===== config.mk =====
export PLATFORM = asap7
export DESIGN_NAME = kv_request_scheduler
export DESIGN_NICKNAME = d
export VERILOG_FILES = /design/src/rtl/kv_request_scheduler.sv
export SDC_FILE = /design/constraint.sdc
export NUM_CORES = 1
export LEC_CHECK = 0
export BUFFER_PORTS_ARGS = -buffer_cell BUFx4_ASAP7_75t_R
export CORE_UTILIZATION = 40
export CORNER = TC
export CTS_CLUSTER_DIAMETER = 5
export DETAILED_ROUTE_END_ITERATION = 7
export MAX_ROUTING_LAYER = M5
export PLACE_DENSITY = 0.75
export SYNTH_ARGS = -nofsm -noshare
export SYNTH_HDL_FRONTEND = slang
export SYNTH_SLANG_ARGS = --single-unit

===== constraint.sdc =====
# times in ps, capacitances in fF
create_clock -name clock -period 405 [get_ports clock]
set_input_delay 81 -clock clock [delete_from_list [all_inputs] [get_ports clock]]
set_output_delay 81 -clock clock [all_outputs]
set_load 5 [all_outputs]

===== src/rtl/kv_request_scheduler.sv =====
// Two-requester round-robin scheduler that serializes operations into the cuckoo-hash KV store.
// Optional watchdog on the store handshake is enabled with KV_SCHED_TIMEOUT_EN.
module kv_request_scheduler #(
  parameter int TIMEOUT_CYCLES = 64,
  parameter int KEY_WIDTH      = 32,
  parameter int VAL_WIDTH      = 32
) (
  input  logic                 clock,
  input  logic                 reset,
  input  logic                 req0_valid,
  output logic                 req0_ready,
  input  logic [1:0]           req0_op,
  input  logic [KEY_WIDTH-1:0] req0_key,
  input  logic [VAL_WIDTH-1:0] req0_value,
  input  logic                 req0_kind,
  input  logic                 req1_valid,
  output logic                 req1_ready,
  input  logic [1:0]           req1_op,
  input  logic [KEY_WIDTH-1:0] req1_key,
  input  logic [VAL_WIDTH-1:0] req1_value,
  input  logic                 req1_kind,
  output logic                 resp0_valid,
  output logic                 resp1_valid,
  output logic [VAL_WIDTH-1:0] resp_value,
  output logic [VAL_WIDTH-1:0] resp_addr,
  output logic [1:0]           resp_error,
  output logic                 st_valid,
  output logic [1:0]           st_op,
  output logic [KEY_WIDTH-1:0] st_key,
  output logic [VAL_WIDTH-1:0] st_value,
  output logic                 st_kind,
  input  logic                 st_done,
  input  logic [VAL_WIDTH-1:0] st_value_in,
  input  logic [VAL_WIDTH-1:0] st_addr_in,
  input  logic                 st_miss,
  output logic [15:0]          op_count
);

  typedef enum logic [1:0] {IDLE = 2'd0, ISSUE = 2'd1, WAIT = 2'd2, RESP = 2'd3} state_t;

  state_t               state_reg, state_next;
  logic                 last_grant_reg;
  logic                 idx_reg;
  logic [1:0]           op_reg;
  logic [KEY_WIDTH-1:0] key_reg;
  logic [VAL_WIDTH-1:0] value_reg;
  logic                 kind_reg;
  logic [VAL_WIDTH-1:0] resp_value_reg;
  logic [VAL_WIDTH-1:0] resp_addr_reg;
  logic [1:0]           resp_error_reg;
  logic [15:0]          op_count_reg;

  logic [1:0]           req_valid;
  logic [1:0]           req_ready_vec;
  logic [1:0]           resp_valid_vec;
  logic                 grant_idx;
  logic                 accept;
  logic                 reject_in;
  logic                 done_hit;
  logic                 timeout_hit;
  logic [1:0]           in_op;
  logic [KEY_WIDTH-1:0] in_key;
  logic [VAL_WIDTH-1:0] in_value;
  logic                 in_kind;

  assign req_valid = {req1_valid, req0_valid};

  // On a tie the requester that did not win last time takes the grant.
  always_comb begin
    grant_idx = 1'b0;
    if (req_valid == 2'b11)
      grant_idx = ~last_grant_reg;
    else if (req_valid[1])
      grant_idx = 1'b1;
  end

  assign in_op     = grant_idx ? req1_op    : req0_op;
  assign in_key    = grant_idx ? req1_key   : req0_key;
  assign in_value  = grant_idx ? req1_value : req0_value;
  assign in_kind   = grant_idx ? req1_kind  : req0_kind;
  assign accept    = (state_reg == IDLE) && req_valid[grant_idx];
  // Key 0 marks an empty slot in the store, so it can never be inserted.
  assign reject_in = (in_op == 2'd3) || ((in_op == 2'd1) && (in_key == '0));
  assign done_hit  = (state_reg == WAIT) && st_done;

`ifdef KV_SCHED_TIMEOUT_EN
  logic [15:0] wait_cnt_reg;

  always_ff @(posedge clock) begin
    if (reset || state_reg != WAIT)
      wait_cnt_reg <= '0;
    else
      wait_cnt_reg <= wait_cnt_reg + 16'd1;
  end

  // A store completion in the expiry cycle takes precedence.
  assign timeout_hit = (state_reg == WAIT) && !st_done &&
                       (wait_cnt_reg == 16'(TIMEOUT_CYCLES - 1));
`else
  // Watchdog compiled out: WAIT is left only on st_done.
  assign timeout_hit = (TIMEOUT_CYCLES == 0) && 1'b0;
`endif

  always_ff @(posedge clock) begin
    if (reset)
      state_reg <= IDLE;
    else
      state_reg <= state_next;
  end

  always_comb begin
    state_next = state_reg;
    case (state_reg)
      IDLE:    if (accept) state_next = reject_in ? RESP : ISSUE;
      ISSUE:   state_next = WAIT;
      WAIT:    if (done_hit || timeout_hit) state_next = RESP;
      RESP:    state_next = IDLE;
      default: state_next = IDLE;
    endcase
  end

  always_comb begin
    req_ready_vec  = '0;
    resp_valid_vec = '0;
    st_valid       = 1'b0;
    case (state_reg)
      IDLE:    req_ready_vec[grant_idx] = req_valid[grant_idx];
      ISSUE:   st_valid = 1'b1;
      RESP:    resp_valid_vec[idx_reg] = 1'b1;
      default: ;
    endcase
  end

  always_ff @(posedge clock) begin
    if (reset) begin
      last_grant_reg <= 1'b1;
      idx_reg        <= 1'b0;
      op_reg         <= '0;
      key_reg        <= '0;
      value_reg      <= '0;
      kind_reg       <= 1'b0;
      resp_value_reg <= '0;
      resp_addr_reg  <= '0;
      resp_error_reg <= '0;
      op_count_reg   <= '0;
    end else begin
      if (accept) begin
        last_grant_reg <= grant_idx;
        idx_reg        <= grant_idx;
        op_reg         <= in_op;
        key_reg        <= in_key;
        value_reg      <= in_value;
        kind_reg       <= in_kind;
        if (reject_in) begin
          resp_value_reg <= '0;
          resp_addr_reg  <= '0;
          resp_error_reg <= 2'd1;
        end
      end
      if (done_hit) begin
        resp_value_reg <= st_value_in;
        resp_addr_reg  <= st_addr_in;
        resp_error_reg <= st_miss ? 2'd2 : 2'd0;
      end else if (timeout_hit) begin
        resp_value_reg <= '0;
        resp_addr_reg  <= '0;
        resp_error_reg <= 2'd3;
      end
      if (state_reg == RESP)
        op_count_reg <= op_count_reg + 16'd1;
    end
  end

  assign req0_ready  = req_ready_vec[0];
  assign req1_ready  = req_ready_vec[1];
  assign resp0_valid = resp_valid_vec[0];
  assign resp1_valid = resp_valid_vec[1];
  assign resp_value  = resp_value_reg;
  assign resp_addr   = resp_addr_reg;
  assign resp_error  = resp_error_reg;
  assign st_op       = op_reg;
  assign st_key      = key_reg;
  assign st_value    = value_reg;
  assign st_kind     = kind_reg;
  assign op_count    = op_count_reg;

endmodule


===== asap7_excerpts/config.mk =====
# Excerpt of asap7/config.mk
# The design's config.mk overrides what is set with ?=.
export DONT_USE_CELLS          = *x1p*_ASAP7* *xp*_ASAP7*
export DONT_USE_CELLS          += SDF* ICG*
export IO_PLACER_H             ?= M4
export IO_PLACER_V             ?= M5
export MIN_ROUTING_LAYER       ?= M2
export MIN_CLK_ROUTING_LAYER   ?= M4
export MAX_ROUTING_LAYER       ?= M7

===== asap7_excerpts/tech.lef =====
# Excerpt of asap7/lef/asap7_tech_1x_201209.lef
LAYER M1
  TYPE ROUTING ;
  DIRECTION VERTICAL ;
  PITCH 0.036 ;
  WIDTH 0.018 ;
END M1
LAYER M2
  TYPE ROUTING ;
  DIRECTION HORIZONTAL ;
  WIDTH 0.018 ;
  PITCH 0.045 0.036 ;
END M2
LAYER M3
  TYPE ROUTING ;
  DIRECTION VERTICAL ;
  PITCH 0.036 ;
  WIDTH 0.018 ;
END M3
LAYER M4
  TYPE ROUTING ;
  DIRECTION HORIZONTAL ;
  PITCH 0.048 ;
  WIDTH 0.024 ;
END M4
LAYER M5
  TYPE ROUTING ;
  DIRECTION VERTICAL ;
  PITCH 0.048 ;
  WIDTH 0.024 ;
END M5
LAYER M6
  TYPE ROUTING ;
  DIRECTION HORIZONTAL ;
  PITCH 0.064 ;
  WIDTH 0.032 ;
END M6
LAYER M7
  TYPE ROUTING ;
  DIRECTION VERTICAL ;
  PITCH 0.064 ;
  WIDTH 0.032 ;
  TYPE ROUTING ;
  DIRECTION VERTICAL ;
END M7
# Excerpt of asap7/lef/asap7sc7p5t_28_R_1x_220121a.lef
SITE asap7sc7p5t
  CLASS CORE ;
  SIZE 0.054 BY 0.270 ;
END asap7sc7p5t

===== asap7_excerpts/setRC.tcl =====
# Excerpt of asap7/setRC.tcl
# kohm/um and fF/um, for estimates until the routed wires are extracted.
set_layer_rc -layer M2 -resistance 4.62311E-02 -capacitance 1.84542E-01
set_layer_rc -layer M3 -resistance 3.63251E-02 -capacitance 1.53955E-01
set_layer_rc -layer M4 -resistance 2.03083E-02 -capacitance 1.89434E-01
set_layer_rc -layer M5 -resistance 1.93005E-02 -capacitance 1.71593E-01
set_layer_rc -layer M6 -resistance 1.18619E-02 -capacitance 1.76146E-01
set_layer_rc -layer M7 -resistance 1.25311E-02 -capacitance 1.47030E-01
set_wire_rc -signal -resistance 3.23151E-02 -capacitance 1.73323E-01
set_wire_rc -clock -resistance 5.13971E-02 -capacitance 1.44549E-01

===== asap7_excerpts/cells.lib =====
/* Excerpt of the cell library that the flow read, with its values unchanged. Cells: for some kinds
   of gate, the type with the most instances after synthesis of the first run. It also covers part
   of the worst setup path after synthesis of the first run. Delay tables are given for some arcs of
   that path, cut to the rows and columns near its slews and loads. Of an arc's conditions, only
   those that set its delay on the path are kept. All files have the units and conditions of the
   first. Other cells, attributes and tables are omitted. */
/* asap7/lib/NLDM/asap7sc7p5t_INVBUF_RVT_TT_nldm_220122.lib.gz */
library (asap7sc7p5t_INVBUF_RVT_TT_nldm_211120) {
  delay_model : table_lookup;
  capacitive_load_unit (1,ff);
  leakage_power_unit : "1pW";
  time_unit : "1ps";
  voltage_unit : "1V";
  nom_temperature : 25;
  nom_voltage : 0.7;
  operating_conditions (PVT_0P7V_25C) {
    process : 1;
    temperature : 25;
    voltage : 0.7;
  }
  cell (INVx1_ASAP7_75t_R) {
    area : 0.04374;
    leakage_power () {
      value : 51.1588;
    }
    pin (Y) {
      direction : output;
      function : "!A";
    }
    pin (A) {
      direction : input;
      capacitance : 0.619928;
    }
  }
}
/* asap7/lib/NLDM/asap7sc7p5t_OA_RVT_TT_nldm_211120.lib.gz */
library (asap7sc7p5t_OA_RVT_TT_nldm_211120) {
  cell (OA211x2_ASAP7_75t_R) {
    area : 0.11664;
    leakage_power () {
      value : 158.446;
    }
    pin (Y) {
      direction : output;
      function : "(A1 * B * C) + (A2 * B * C)";
    }
    pin (A1) {
      direction : input;
      capacitance : 0.488092;
    }
    pin (A2) {
      direction : input;
      capacitance : 0.516908;
    }
    pin (B) {
      direction : input;
      capacitance : 0.393812;
    }
    pin (C) {
      direction : input;
      capacitance : 0.404454;
    }
  }
}
/* asap7/lib/NLDM/asap7sc7p5t_SEQ_RVT_TT_nldm_220123.lib */
library (asap7sc7p5t_SEQ_RVT_TT_nldm_220123) {
  lu_table_template (delay_template_7x7) {
    variable_1 : input_net_transition;
    variable_2 : total_output_net_capacitance;
  }
  cell (DFFHQNx1_ASAP7_75t_R) {
    area : 0.2916;
    leakage_power () {
      value : 229.737;
    }
    pin (QN) {
      direction : output;
      function : "IQN";
      timing () {
        related_pin : "CLK";
        timing_sense : non_unate;
        timing_type : rising_edge;
        cell_fall (delay_template_7x7) {
          index_1 ("5, 10, 20");
          index_2 ("2.88, 5.76, 11.52");
          values ( \
            "58.9449, 71.3712, 92.0028", \
            "60.6831, 73.1098, 93.7363", \
            "63.9543, 76.3841, 97.0178" \
          );
        }
      }
    }
    pin (CLK) {
      direction : input;
      capacitance : 0.474736;
    }
    pin (D) {
      direction : input;
      capacitance : 0.558822;
    }
    ff (IQN,IQNN) {
      clocked_on : "CLK";
      next_state : "!D";
    }
  }
}
/* asap7/lib/NLDM/asap7sc7p5t_SIMPLE_RVT_TT_nldm_211120.lib.gz */
library (asap7sc7p5t_SIMPLE_RVT_TT_nldm_211120) {
  lu_table_template (delay_template_7x7_x1) {
    variable_1 : input_net_transition;
    variable_2 : total_output_net_capacitance;
  }
  cell (AND2x2_ASAP7_75t_R) {
    area : 0.08748;
    leakage_power () {
      value : 149.786;
    }
    pin (Y) {
      direction : output;
      function : "(A * B)";
      timing () {
        related_pin : "B";
        timing_sense : positive_unate;
        timing_type : combinational;
        cell_rise (delay_template_7x7_x1) {
          index_1 ("20, 40");
          index_2 ("1.44, 2.88");
          values ( \
            "24.0901, 27.6689", \
            "29.1856, 32.8519" \
          );
        }
      }
    }
    pin (A) {
      direction : input;
      capacitance : 0.483326;
    }
    pin (B) {
      direction : input;
      capacitance : 0.526322;
    }
  }
  cell (OR2x2_ASAP7_75t_R) {
    area : 0.08748;
    pin (Y) {
      direction : output;
      function : "(A) + (B)";
      timing () {
        related_pin : "B";
        timing_sense : positive_unate;
        timing_type : combinational;
        cell_fall (delay_template_7x7_x1) {
          index_1 ("20, 40");
          index_2 ("1.44, 2.88, 5.76");
          values ( \
            "27.3217, 30.7461, 36.4453", \
            "33.2661, 36.7419, 42.4701" \
          );
        }
      }
    }
    pin (A) {
      direction : input;
      capacitance : 0.506717;
    }
    pin (B) {
      direction : input;
      capacitance : 0.520764;
    }
  }
  cell (OR3x1_ASAP7_75t_R) {
    area : 0.08748;
    leakage_power () {
      value : 98.7865;
    }
    pin (Y) {
      direction : output;
      function : "(A) + (B) + (C)";
    }
    pin (A) {
      direction : input;
      capacitance : 0.591509;
    }
    pin (B) {
      direction : input;
      capacitance : 0.553062;
    }
    pin (C) {
      direction : input;
      capacitance : 0.553348;
    }
  }
  cell (OR4x1_ASAP7_75t_R) {
    area : 0.10206;
    pin (Y) {
      direction : output;
      function : "(A) + (B) + (C) + (D)";
      timing () {
        related_pin : "D";
        timing_sense : positive_unate;
        timing_type : combinational;
        cell_fall (delay_template_7x7_x1) {
          index_1 ("10, 20, 40");
          index_2 ("2.88, 5.76");
          values ( \
            "48.3407, 59.393", \
            "50.2253, 61.2706", \
            "53.5922, 64.6341" \
          );
        }
      }
    }
    pin (A) {
      direction : input;
      capacitance : 0.596175;
    }
    pin (B) {
      direction : input;
      capacitance : 0.551855;
    }
    pin (C) {
      direction : input;
      capacitance : 0.547777;
    }
    pin (D) {
      direction : input;
      capacitance : 0.567232;
    }
  }
  cell (XNOR2x1_ASAP7_75t_R) {
    area : 0.17496;
    pin (Y) {
      direction : output;
      function : "(A * B) + (!A * !B)";
      timing () {
        related_pin : "B";
        timing_sense : negative_unate;
        timing_type : combinational;
        when : "!A";
        cell_rise (delay_template_7x7_x1) {
          index_1 ("5, 10, 20");
          index_2 ("0.72, 1.44");
          values ( \
            "10.1242, 13.0372", \
            "11.5028, 14.4283", \
            "13.9732, 17.0987" \
          );
        }
      }
    }
    pin (A) {
      direction : input;
      capacitance : 1.51956;
    }
    pin (B) {
      direction : input;
      capacitance : 1.51635;
    }
  }
}

After elaboration in Yosys (flattened, before gate mapping)
Index checks and enable logic that the tools add are counted.
{"block": "word_totals", "inputBits": 204, "register_bits": 153, "out_inout_bits": 154}
{"block": "op_classes", "bitwise": 2, "magnitude_cmp": 4, "n_mux": 27, "reduce_logical": 12, "eq_ne": 8, "addsub": 1}
{"cell": "two-way mux 32 bit", "count": 6}
{"cell": "zero test 32 bit", "count": 1}
{"cell": "two-way mux 2 bit", "count": 10}
{"cell": "adder 16 x 1 -> 16 bit, second input constant", "count": 1}
{"cell": "== test 2 bit, second input constant", "count": 4}
{"cell": "two-way mux 1 bit", "count": 8}
{"cell": "case mux 2 bit (4 select lines)", "count": 1}
{"cell": "logical AND 1 bit", "count": 5}
{"cell": "== test 2 x 1 -> 1 bit, second input constant", "count": 2}
{"cell": "less-than comparator 1 x 2 -> 1 bit, second input constant", "count": 2}
{"cell": "inequality test 2 bit, second input constant", "count": 2}
{"cell": "AND reduction 2 bit", "count": 2}
{"cell": "nonzero test 2 bit", "count": 2}
{"cell": "AND 2 bit", "count": 1}
{"cell": "demux 1 bit (select 1 bit)", "count": 2}
{"cell": ">= comparator 1 bit, second input constant", "count": 2}
{"cell": "zero test 2 bit", "count": 1}
{"cell": "logical OR 1 bit", "count": 1}
{"cell": "NOT 1 bit", "count": 1}

Depth between registers and ports, before layout
Gate-level depths: netlist of the first run.
{"block": "logic_depth", "word_depth": 9, "mapped_depth": 10, "depth_no_buf": 7}

Least setup slack after synthesis of the first run
Ideal clock, no wire load.
{"block": "synth_timing", "path_kind": "register to register", "startpoint": "register state_reg[0]", "endpoint": "register op_count_reg[15], in the netlist op_count[15]", "n_path_buf": 0, "t_arrival_ps": 364.8, "period_less_slack_ps": 382.1, "stages_incl_launch_ff": 8, "slack_ps": 22.9, "cell_sequence": "DFFHQNx1 > OR5x1 > OR4x1 > OR5x1 > OR5x1 > OR2x2 > XNOR2x1 > AND2x2"}
{"block": "synth_between", "elab_chain_cells": 1}
{"item": "start: declaration", "line_no": "41", "source": "state_t state_reg, state_next;"}
{"item": "start signal: assignment", "line_no": "108", "source": "state_reg <= state_next;"}
{"item": "== test 2 bit", "line_no": "169", "source": "if (state_reg == RESP)"}
{"item": "end signal: assignment", "line_no": "170", "source": "op_count_reg <= op_count_reg + 16'd1;"}
{"item": "end: declaration", "line_no": "51", "source": "logic [15:0] op_count_reg;"}
Every way passes these cells.
A chain may end at the register's enable or synchronous reset.

Worst setup path after layout of the first run
{"block": "layout_timing", "startpoint": "register op_count_reg[2], in the netlist op_count[2]", "endpoint": "register op_count_reg[15], in the netlist op_count[15]"}
{"block": "layout_between", "elab_chain_cells": 1}
{"item": "adder 16 x 1 -> 16 bit", "line_no": "170"}
Every way passes these cells.

The excerpt's cells in the synthesized netlist of the first run
{"cell": "INVx1", "count": 154, "area_um2": 6.736}
{"cell": "DFFHQNx1", "count": 153, "area_um2": 44.615}
{"cell": "AND2x2", "count": 138, "area_um2": 12.072}
{"cell": "OR3x1", "count": 78, "area_um2": 6.823}
{"cell": "OA211x2", "count": 69, "area_um2": 8.048}
{"cell": "OR4x1", "count": 17, "area_um2": 1.735}
{"cell": "OR2x2", "count": 7, "area_um2": 0.612}
{"cell": "XNOR2x1", "count": 1, "area_um2": 0.175}
{"cell": "types not in the excerpt (13)", "count": 179, "area_um2": 17.219}
{"cell": "all cells", "count": 796, "area_um2": 98.036}

Worst setup path after synthesis of the first run, arc by arc
Ideal clock, no wire load.
{"block": "synth_path_start", "path_kind": "register to register", "launch_clock_arrival_ps": 0.0}
{"cell": "DFFHQNx1", "pins": "CLK->QN", "edges": "rise->fall", "input_slew_ps": 0.0, "output_load_fF": 4.22, "arc_delay_ps": 63.0}
{"cell": "OR5x1", "pins": "B->Y", "edges": "fall->fall", "input_slew_ps": 43.4, "output_load_fF": 3.17, "arc_delay_ps": 61.5}
{"cell": "OR4x1", "pins": "D->Y", "edges": "fall->fall", "input_slew_ps": 33.6, "output_load_fF": 3.11, "arc_delay_ps": 53.4}
{"cell": "OR5x1", "pins": "E->Y", "edges": "fall->fall", "input_slew_ps": 30.4, "output_load_fF": 3.39, "arc_delay_ps": 64.0}
{"cell": "OR5x1", "pins": "E->Y", "edges": "fall->fall", "input_slew_ps": 34.9, "output_load_fF": 2.05, "arc_delay_ps": 58.4}
{"cell": "OR2x2", "pins": "B->Y", "edges": "fall->fall", "input_slew_ps": 26.0, "output_load_fF": 2.06, "arc_delay_ps": 30.6}
{"cell": "XNOR2x1", "pins": "B->Y", "edges": "fall->rise", "input_slew_ps": 13.6, "output_load_fF": 0.53, "arc_delay_ps": 11.6}
{"cell": "AND2x2", "pins": "B->Y", "edges": "rise->rise", "input_slew_ps": 21.6, "output_load_fF": 0.56, "arc_delay_ps": 22.3}
{"block": "synth_capture", "t_arrival_ps": 364.8, "required_ps": 387.7, "slack_ps": 22.9}

==> results of run 1 <==
-- power groups by stage --
stage	Sequential (W)	Clock, W	Combinational, W
global placement	0.000545	0	0.000403
detailed placement	0.000545	0	0.000403
floorplan	0.000545	0	0.000253
global route	0.000529	0.000490	0.000417
finish	0.000528	0.000470	0.000402
CTS	0.000529	0.000474	0.000404
-- final cells by class --
type,count,area [sq um],share of cell area
clock buffers,20,4.36,0.0305
clock inverters,12,3.13,0.0219
inverters,154,6.75,0.0472
well taps,114,3.32,0.0233
multi-input cells,430,42.4,0.296
flip-flops and latches,153,44.6,0.312
repair buffers,376,38.4,0.269
-- final timing paths --
path	start	endpoint	slack [ps]	cells past startpoint
setup / recovery	op_count[2]	op_count[15]	22	7
hold reg to reg	resp_error[0]	resp_error[0]	53	1
setup reg to reg	op_count[2]	op_count[15]	22	7
hold / removal	st_addr_in[11]	resp_addr[11]	20	2
-- placed cells by master (no fill, tap or decap) --
cell / instances
OA21x2: 4
BUFx10: 16
BUFx4f: 1
XNOR2x2: 1
INVx6: 3
OA211x2: 69
BUFx24: 2
INVx5: 1
AND2x2: 138
AO32x1: 65
CKINVDCx8: 4
INVx1: 153
CKINVDCx6p67: 4
OR5x1: 3
OAI21x1: 3
XNOR2x1: 1
OR4x1: 17
NAND3x1: 1
AO21x1: 3
OR3x1: 78
DFFHQNx1: 153
INVx2: 1
OR2x2: 7
NAND2x1: 16
AOI21x1: 1
BUFx6f: 5
AOI22x1: 2
AND3x1: 17
BUFx4: 358
BUFx3: 14
NOR2x1: 4
-- per-stage QoR --
stage                     hold WS, ps  utilization  std cells
final                            20.0        0.595       1259
after global routing             14.4        0.595       1259
after CTS                        18.1        0.595       1259
after detailed placement         53.9        0.564       1227
after global placement           53.6        0.564       1227
after floorplan                  51.5            -        796
-- routing by layer --
metal  wire [um]  vias up  part of all wire  track usage
M4           530      146              0.19       0.0785
M1             -     3344                 -            -
M7             0        -                 0            -
M6             0        0                 0            -
M3          1070      634              0.39        0.173
M5           166        0             0.060       0.0361
M2          1010     4184              0.36        0.239
-- kinds of logic (layout without fill, tap and decap cells) --
| logic type | count (synthesis) | after routing | synth area share |
|---|---|---|---|
| flops | 153 | 153 | 0.455 |
| buf+inv | 213 | 562 | 0.113 |
| simple gates | 281 | 281 | 0.255 |
| compound gates | 147 | 147 | 0.174 |
| xor+xnor | 2 | 2 | 0.00342 |
==> impl_results.md, run 1 <==
- Run status: complete, no violations
- Largest net degree at the start of global routing: a little under 90
- H-tree levels: 4
- Yosys top cell area share: 0.455
- Post-Syn Nets: 1000
- Post-synth ARST share: 0
- DRT iter0 DRCs: between 150 and 200
- Post-layout power: roughly 0.0014 W
- Layout cell share with drive strength beyond 1: 0.548
- Setup violations, final: 0
- Gpl congestion: between 0.6 and 0.7
- Synthesized instance count: around 800
- CTS Sinks: roughly 150
- Post-CTS sizing: 0
- Synthesized area: between 90 and 100 sq um
- Power Density: 9800 nW/um^2
- Synth area leaders: DFFHQNx1, AND2x2, OA211x2
- Worst min path class: input pin to flip-flop
- Reg clk slew, reported paths: between 15 and 20 ps
- Combinational share of power: 0.287
- Core footprint: 240 sq um
- Critical path arrival: about 460 ps
- Area Overhead vs Synth: 45.8%
- Slowest stage delay, CP: around 67 ps
- Max-cap viol count: 0
- Crit start category: flip-flop
- Flop pwr share: 0.377
- Clock latency on the worst-skew pair: roughly 86 ps
- CTS tree: done
- Top_reg_cell synth: DFFHQNx1
- Worst path slowest cell: OR5x1
- RSZ-0062 raised after global routing: no
- Count leader, synth: INVx1
- Yosys top cell by area: DFFHQNx1
- Die Y: between 15 and 20 um
- Final Critical Period: ~380 ps
- Rows: 57
- Avg Synthesized Cell Area: around 0.12 sq um
- Max IR drop VDD: about 0.0045 V
- Most common cell type on the critical path: OR5x1
- Finished Cell Area: roughly 140 sq um
- Num CTS Buffers: 17
- Worst Skew: 7.68 ps
- Leakage Power: approximately 150 nW
- I/O Pins: 358
- Initial Util: 0.408
- Crit path max-delay family: simple AND/OR/NAND/NOR gates
- Port Buffer Count: 357
- Die Width: around 18 um
- Vias in the first global route: 7868
- Via density: approximately 6.6
- Ys Warns: 1
- Number of synthesized register bits: 153
- CTS Root Cell: BUFx4
- Antenna cells: 0
- Final Max Slew Viols: 0
- Max Root-Sink Buffers: 2
- GRT Total Usage: 0.137
- Antenna violation net count after detailed routing: 0
- WL final: 2780 um
- Int Pwr: between 0.0009 and 0.001 W
- Net count, final: roughly 1300
- Post-synthesis sequential area ratio: 0.455
- Sw Share: 0.307
- Net Sw Power: about 0.00043 W
- Die ar.: 312 sq um
- Post-CTS setup buffer count: 0
- Setup TNS: 0 ps
- Fill cells: roughly 1300
- Cell Area, Placed: around 140 sq um
- Hold Buf Count CTS: 0
- Slew HR: 0.403
- F_max: 2610 MHz
- Critical Path RT: 481 ps
- Crit end category: flip-flop
- Dpl hpwl: 2160 um
- Worst-path cell chain: OR5x1, OR4x1, OR5x1, OR5x1, OR2x2, XNOR2x1, AND2x2
- Place WS: about 17 ps
- Critical path class: flip-flop to flip-flop
- Pre-Repair DR Iteration Count: 4
- Final setup margin: between 20 and 25 ps
- Clock power share: 0.336
- Bufs and invs on worst path: 0
- Final Hold Fails: 0
- CP Max Fanout: 5
- Slew @ Worst Pin: between 150 and 200 ps
- Total number of vias: between 8000 and 9000
- First-pass GRT wire length: 4120 um
- # DRC: 0
- Fin crit share: 0.947
- Netlist cell types: 21
- Post-synth top cells: INVx1, DFFHQNx1, AND2x2
- Per-cell routed wire length: between 2 and 2.5 um
- GR Overflow Total: 0
Note: power is estimated with default switching activity, not from simulation.
==> run 2, diff against run 1 <==
--- a/config.mk
+++ b/config.mk
@@ -8,8 +8,11 @@
 export BUFFER_PORTS_ARGS = -buffer_cell BUFx4_ASAP7_75t_R
 export CORE_UTILIZATION = 40
 export CORNER = TC
+export CTS_BUF_LIST = BUFx4_ASAP7_75t_R BUFx8_ASAP7_75t_R
 export CTS_CLUSTER_DIAMETER = 5
 export DETAILED_ROUTE_END_ITERATION = 7
+export GPL_TIMING_DRIVEN = 0
+export HOLD_SLACK_MARGIN = 10.0
 export MAX_ROUTING_LAYER = M5
 export PLACE_DENSITY = 0.75
 export SYNTH_ARGS = -nofsm -noshare
==> run 2 against run 1 <==
Sequential share of layout area is 0.084 points higher. Sequential cell count unchanged. Cell count grew 3.2%. Worst setup slack got worse by 10 ps. Hold slack better by 6.8 ps. Non-clock buffer count increased by 41. Cell area is 0.20% lower. Highest routed layer unchanged. Critical path type unchanged. Die area did not move. Combinational power increased by 2%.
==> impl_results.md, run 2 (synthesis gave the netlist of run 1 again) <==
- Run status: complete, no violations (unchanged)
- Initial Util: 0.408 (unchanged)
- Final Max Slew Viols: 0 (unchanged)
- Layout cell share with drive strength beyond 1: 0.565 (was 0.548)
- Most frequent cells in the layout: BUFx4, INVx1, DFFHQNx1 (unchanged)
- Per-cell routed wire length: 2.30 um (was 2.21 um)
- Total number of vias: 8510 (was 8308)
- Slew @ Worst Pin: 84.8 ps (was 191 ps)
- First-pass GRT wire length: 4370 um (was 4120 um)
- Pre-Repair DR Iteration Count: 4 (unchanged)
- Via density: 6.55 (was 6.60)
- Die ar.: 312 sq um (unchanged)
- Slew HR: 0.735 (was 0.403)
- CTS tree: done (unchanged)
- Power Density: 9050 nW/um^2 (was 9800 nW/um^2)
- CP Max Fanout: 7 (was 5)
- Leakage Power: 144 nW (was 145 nW)
- Max-cap viol count: 0 (unchanged)
- GRT Total Usage: 0.148 (was 0.137)
- Hold Buf Count CTS: 0 (unchanged)
- Worst min path class: input pin to flip-flop (unchanged)
- Fin crit share: 0.972 (was 0.947)
- Critical Path RT: 471 ps (was 481 ps)
- Dpl hpwl: 2440 um (was 2160 um)
- Reg clk slew, reported paths: 20 ps (about the same)
- Clock latency on the worst-skew pair: 79 ps (was 86 ps)
- Fill cells: 1282 (was 1256)
- Critical path arrival: 459 ps (about the same)
- Worst Skew: 4.96 ps (was 7.68 ps)
- CTS Root Cell: BUFx4 (unchanged)
- Num CTS Buffers: 17 (unchanged)
- Antenna violation net count after detailed routing: 0 (unchanged)
- Largest net degree at the start of global routing: 17 (was 87)
- Final Critical Period: 394 ps (was 383 ps)
- DRT iter0 DRCs: 127 (was 156)
- Crit start category: flip-flop (unchanged)
- Crit end category: flip-flop (unchanged)
- Port Buffer Count: 357 (unchanged)
- Gpl congestion: 0.627 (was 0.601)
- Area Overhead vs Synth: 45.5% (was 45.8%)
- Post-layout power: 0.00129 W (was 0.00140 W)
- Die Y: 17.7 um (unchanged)
- Most common cell after layout, fill and taps aside: BUFx4 (unchanged)
- WL final: 2980 um (was 2780 um)
- # DRC: 0 (unchanged)
- Max IR drop VDD: 0.00373 V (was 0.00452 V)
- Core footprint: 240 sq um (unchanged)
- Final Hold Fails: 0 (unchanged)
- Vias in the first global route: 8185 (was 7868)
- Max Root-Sink Buffers: 2 (unchanged)
- Antenna cells: 0 (unchanged)
- F_max: 2540 MHz (was 2610 MHz)
- CTS Sinks: 153 (unchanged)
- Finished Cell Area: 143 sq um (about the same)
- Die Width: 17.7 um (unchanged)
- Setup violations, final: 0 (unchanged)
- H-tree levels: 4 (unchanged)
- Net count, final: 1377 (was 1336)
- I/O Pins: 358 (unchanged)
- Critical path class: flip-flop to flip-flop (unchanged)
- GR Overflow Total: 0 (unchanged)
- RSZ-0062 raised after global routing: no (unchanged)
- Rows: 57 (unchanged)
- Cell Area, Placed: 138 sq um (was 135 sq um)
run 2: cell count changes in the layout (fill, tap and decap cells not counted), sizes merged:
cell / change
BUF: +38
INV: +8
CKINVDC: -6
run 2: power by group:
part / switching, W / internal (W)
clock network: 0.000192 / 0.000158
registers: 0.0000146 / 0.000515
logic: 0.000204 / 0.000207
run 2: metrics by stage:
stage                      util  hold WS (ps)  setup TNS [ps]  std cells  setup slack (ps)
final                     0.594          26.9               0       1299              11.3
after floorplan               -          51.5               0        796              22.9
after CTS                 0.594          25.3               0       1298             0.605
after detailed placement  0.574          53.7            -261       1267             -7.53
after global placement    0.574          52.9            -183       1267             -5.91
after global routing      0.594          21.0               0       1299              4.09
run 2: worst paths after layout:
kind	from	end	slack (ps)	depth (start not counted)
worst max-delay path	state_reg[1]	op_count[15]	11	7
worst min-delay path	st_addr_in[18]	resp_addr[18]	27	2
worst max register to register	state_reg[1]	op_count[15]	11	7
worst min register to register	resp_error[0]	resp_error[0]	53	1
run 2: routing by layer:
layer  share of wire  vias to the layer above  wire [um]  global-route usage
M3              0.40                      649       1210               0.201
M4              0.18                      150        532              0.0763
M6                 0                        0          0                   -
M2              0.36                     4287       1080               0.246
M5             0.056                        0        167              0.0408
M1                 -                     3424          -                   -
M7                 0                        -          0                   -
run 2: final cells by class:
cell class | instances | area [sq um] | share of cell area
inverters | 154 | 6.74 | 0.0472
multi-input cells | 430 | 42.4 | 0.297
clock inverters | 14 | 1.85 | 0.0130
repair buffers | 358 | 36.5 | 0.256
well taps | 114 | 3.32 | 0.0233
plain buffers | 59 | 4.30 | 0.0301
flip-flops and latches | 153 | 44.6 | 0.313
clock buffers | 17 | 2.90 | 0.0203
run 2: timing repair:
action | in CTS | in global routing
setup endpoints to repair | 0 | 1
gates resized for setup | 0 | 2
setup buffers | 0 | 1
run 2: worst max-delay path, stage by stage, from the launching register on:
cell      delay [ps]
DFFHQNx2          75
OR5x1             59
OR4x1             55
OR5x1             62
OR5x1             63
OR2x2             33
XNOR2x1           12
AND2x2            21
==> run 3, diff against run 2 <==
--- a/config.mk
+++ b/config.mk
@@ -14,7 +14,8 @@
 export GPL_TIMING_DRIVEN = 0
 export HOLD_SLACK_MARGIN = 10.0
 export MAX_ROUTING_LAYER = M5
-export PLACE_DENSITY = 0.75
+export PLACE_DENSITY = 0.78
+export SLEW_MARGIN = 20
 export SYNTH_ARGS = -nofsm -noshare
 export SYNTH_HDL_FRONTEND = slang
 export SYNTH_SLANG_ARGS = --single-unit
==> constraint.sdc (replaced) <==
# times in ps, capacitances in fF
create_clock -name clock -period 330 [get_ports clock]
set_input_delay 66 -clock clock [delete_from_list [all_inputs] [get_ports clock]]
set_output_delay 66 -clock clock [all_outputs]
set_load 5 [all_outputs]
==> run 3 against run 2 <==
The flow now finishes with violations (setup timing). Clock power rose by 33%. Non-clock buffer count rose by 80. Combinational power rose by 29%. Worst setup slack got worse by 29 ps. Via count rose by 7.4%. Routed wire length rose by 4.6%. Sequential share of layout area fell by 1.7 points. Sequential power rose by 22%. Hold slack got worse by 12 ps. Critical endpoint unchanged. Largest cell class is now buffers. Largest power group unchanged.
==> impl_results.md, run 3 (synthesis gave the netlist of run 1 again) <==
- Num CTS Buffers: 17 (unchanged)
- First-pass GRT wire length: 4470 um (was 4370 um)
- Reg clk slew, reported paths: 20 ps (about the same)
- Violated checks: setup timing
- Depth of the worst register-to-register path: 7 (unchanged)
- Max Root-Sink Buffers: 2 (unchanged)
- Worst Skew: 5.37 ps (was 4.96 ps)
- I/O Pins: 358 (unchanged)
- Hold path depth: 2 (unchanged)
- H-tree levels: 4 (unchanged)
- Global-route M4 utilization: 0.0746 (was 0.0763)
- Die ar.: 312 sq um (unchanged)
- Final Max Slew Viols: 0 (unchanged)
- RSZ-0062 raised after global routing: yes (was no)
- Clock latency on the worst-skew pair: 80 ps (was 79 ps)
- GR Overflow Total: 0 (unchanged)
- Crit end category: flip-flop (unchanged)
- DRT iter0 DRCs: 159 (was 127)
- Port Buffer Count: 357 (unchanged)
- Grt M2 use: 0.242 (was 0.246)
- Total number of vias: 9139 (was 8510)
- Final Critical Period: 348 ps (was 394 ps)
- Die Y: 17.7 um (unchanged)
- Antenna cells: 0 (unchanged)
- Most frequent cells in the layout: BUFx4, INVx1, DFFHQNx1 (unchanged)
- Critical path class: flip-flop to flip-flop (unchanged)
- Crit path from: op_count[2] (was state_reg[1])
- Gpl congestion: 0.637 (was 0.627)
- Power Density: 10900 nW/um^2 (was 9050 nW/um^2)
- Antenna violation net count after detailed routing: 0 (unchanged)
- F_max: 2870 MHz (was 2540 MHz)
- CP Max Fanout: 5 (was 7)
- CTS Sinks: 153 (unchanged)
- Leakage Power: 153 nW (was 144 nW)
- Setup violations, final: 3 (was 0)
- Hold_ws: 14.7 ps (was 26.9 ps)
- Worst min path class: input pin to flip-flop (unchanged)
- Slew HR: 0.847 (was 0.735)
- Vias in the first global route: 8523 (was 8185)
- # DRC: 0 (unchanged)
- GRT Total Usage: 0.150 (was 0.148)
- CTS tree: done (unchanged)
- Die Width: 17.7 um (unchanged)
- Largest net degree at the start of global routing: 18 (was 17)
- Run status: finished with violations (was complete, no violations)
- Core footprint: 240 sq um (unchanged)
- Most common cell after layout, fill and taps aside: BUFx4 (unchanged)
- Crit start category: flip-flop (unchanged)
- Dpl hpwl: 2410 um (was 2440 um)
- Reg2reg end: op_count[15] (unchanged)
- Slew @ Worst Pin: 49.0 ps (was 84.8 ps)
- R2R Setup Slk: -18 ps (was 11 ps)
- Final Hold Fails: 0 (unchanged)
- Rows: 57 (unchanged)
- Critical Path RT: 396 ps (was 471 ps)
- Setup TNS: -38.8 ps (was 0 ps)
- Final setup margin: -17.8 ps (was 11.3 ps)
- Critical path arrival: 414 ps (was 459 ps)
- Initial Util: 0.408 (unchanged)
- WL final: 3120 um (was 2980 um)
- GR M3 Demand/Resource: 0.215 (was 0.201)
- Worst r2r src: op_count[2] (was state_reg[1])
- Area Overhead vs Synth: 53.7% (was 45.5%)
- Pre-Repair DR Iteration Count: 4 (unchanged)
- Worst Min Path Start: st_addr_in[2] (was st_addr_in[18])
- Layout cell share with drive strength beyond 1: 0.591 (was 0.565)
- Net count, final: 1457 (was 1377)
- Fin crit share: 1.05 (was 0.972)
- Max-cap viol count: 0 (unchanged)
- Per-cell routed wire length: 2.26 um (was 2.30 um)
- Max IR drop VDD: 0.00376 V (was 0.00373 V)
- Via density: 6.62 (was 6.55)
- CTS Root Cell: BUFx4 (unchanged)
- Hold path endpoint: resp_addr[2] (was resp_addr[18])
- Most Used Layer, Global Route: M2 (unchanged)
-- run 3: what timing repair did --
| action | CTS | global route |
|---|---|---|
| hold buffers | 25 | 39 |
| hold endpoints to repair | 25 | 39 |
| setup buffers | 12 | 6 |
| setup endpoints to repair | 46 | 45 |
| gates resized for setup | 6 | 7 |
| pin swaps | 5 | 6 |
-- run 3: worst max-delay path by stage --
stage	cells past startpoint	to
2_1_floorplan	7	op_count[15]
3_3_place_gp	11	resp_addr[20]
3_5_place_dp	11	resp_addr[15]
4_1_cts	7	op_count[15]
5_1_grt	7	op_count[15]
6_report	7	op_count[15]
-- run 3: power by group --
| part | switching (W) | internal (W) | leakage (nW) |
|---|---|---|---|
| Clock | 0.000261 | 0.000204 | 6.32 |
| Combinational | 0.000260 | 0.000271 | 112 |
| Sequential | 0.0000160 | 0.000631 | 34.1 |
-- run 3: stage by stage --
stage	power (W)	cells	area, sq um	worst slack, ps	util
2_1_floorplan	0.000979	796	98.0	-41.4	-
3_3_place_gp	0.00117	1267	138	-63.7	0.574
3_5_place_dp	0.00118	1267	138	-66.8	0.574
4_1_cts	0.00164	1335	147	-23.5	0.613
5_1_grt	0.00168	1380	151	-25.7	0.628
6_report	0.00164	1380	151	-17.8	0.628
-- run 3: critical path, stage by stage, from the launching register on --
cell      delay, ps
DFFHQNx1         56
OR5x1            61
OR4x1            43
OR5x1            53
OR5x1            57
OR2x2            30
XNOR2x1          12
AND2x2           21
-- run 3: cell type report --
| type | instances | area, sq um |
|---|---|---|
| inverters | 154 | 6.74 |
| fillers | 1172 | 89.5 |
| clock inverters | 15 | 3.44 |
| clock buffers | 17 | 2.90 |
| multi-input cells | 430 | 42.4 |
| flip-flops and latches | 153 | 44.6 |
| well taps | 114 | 3.32 |
| plain buffers | 58 | 4.51 |
| repair buffers | 439 | 42.8 |
-- run 3: per-layer routing --
layer  wire length (um)  vias to the layer above  share of wire
M3                 1370                      735           0.44
M7                    0                        -              0
M1                    -                     3586              -
M2                 1040                     4648           0.33
M5                  158                        0          0.051
M4                  555                      170           0.18
M6                    0                        0              0
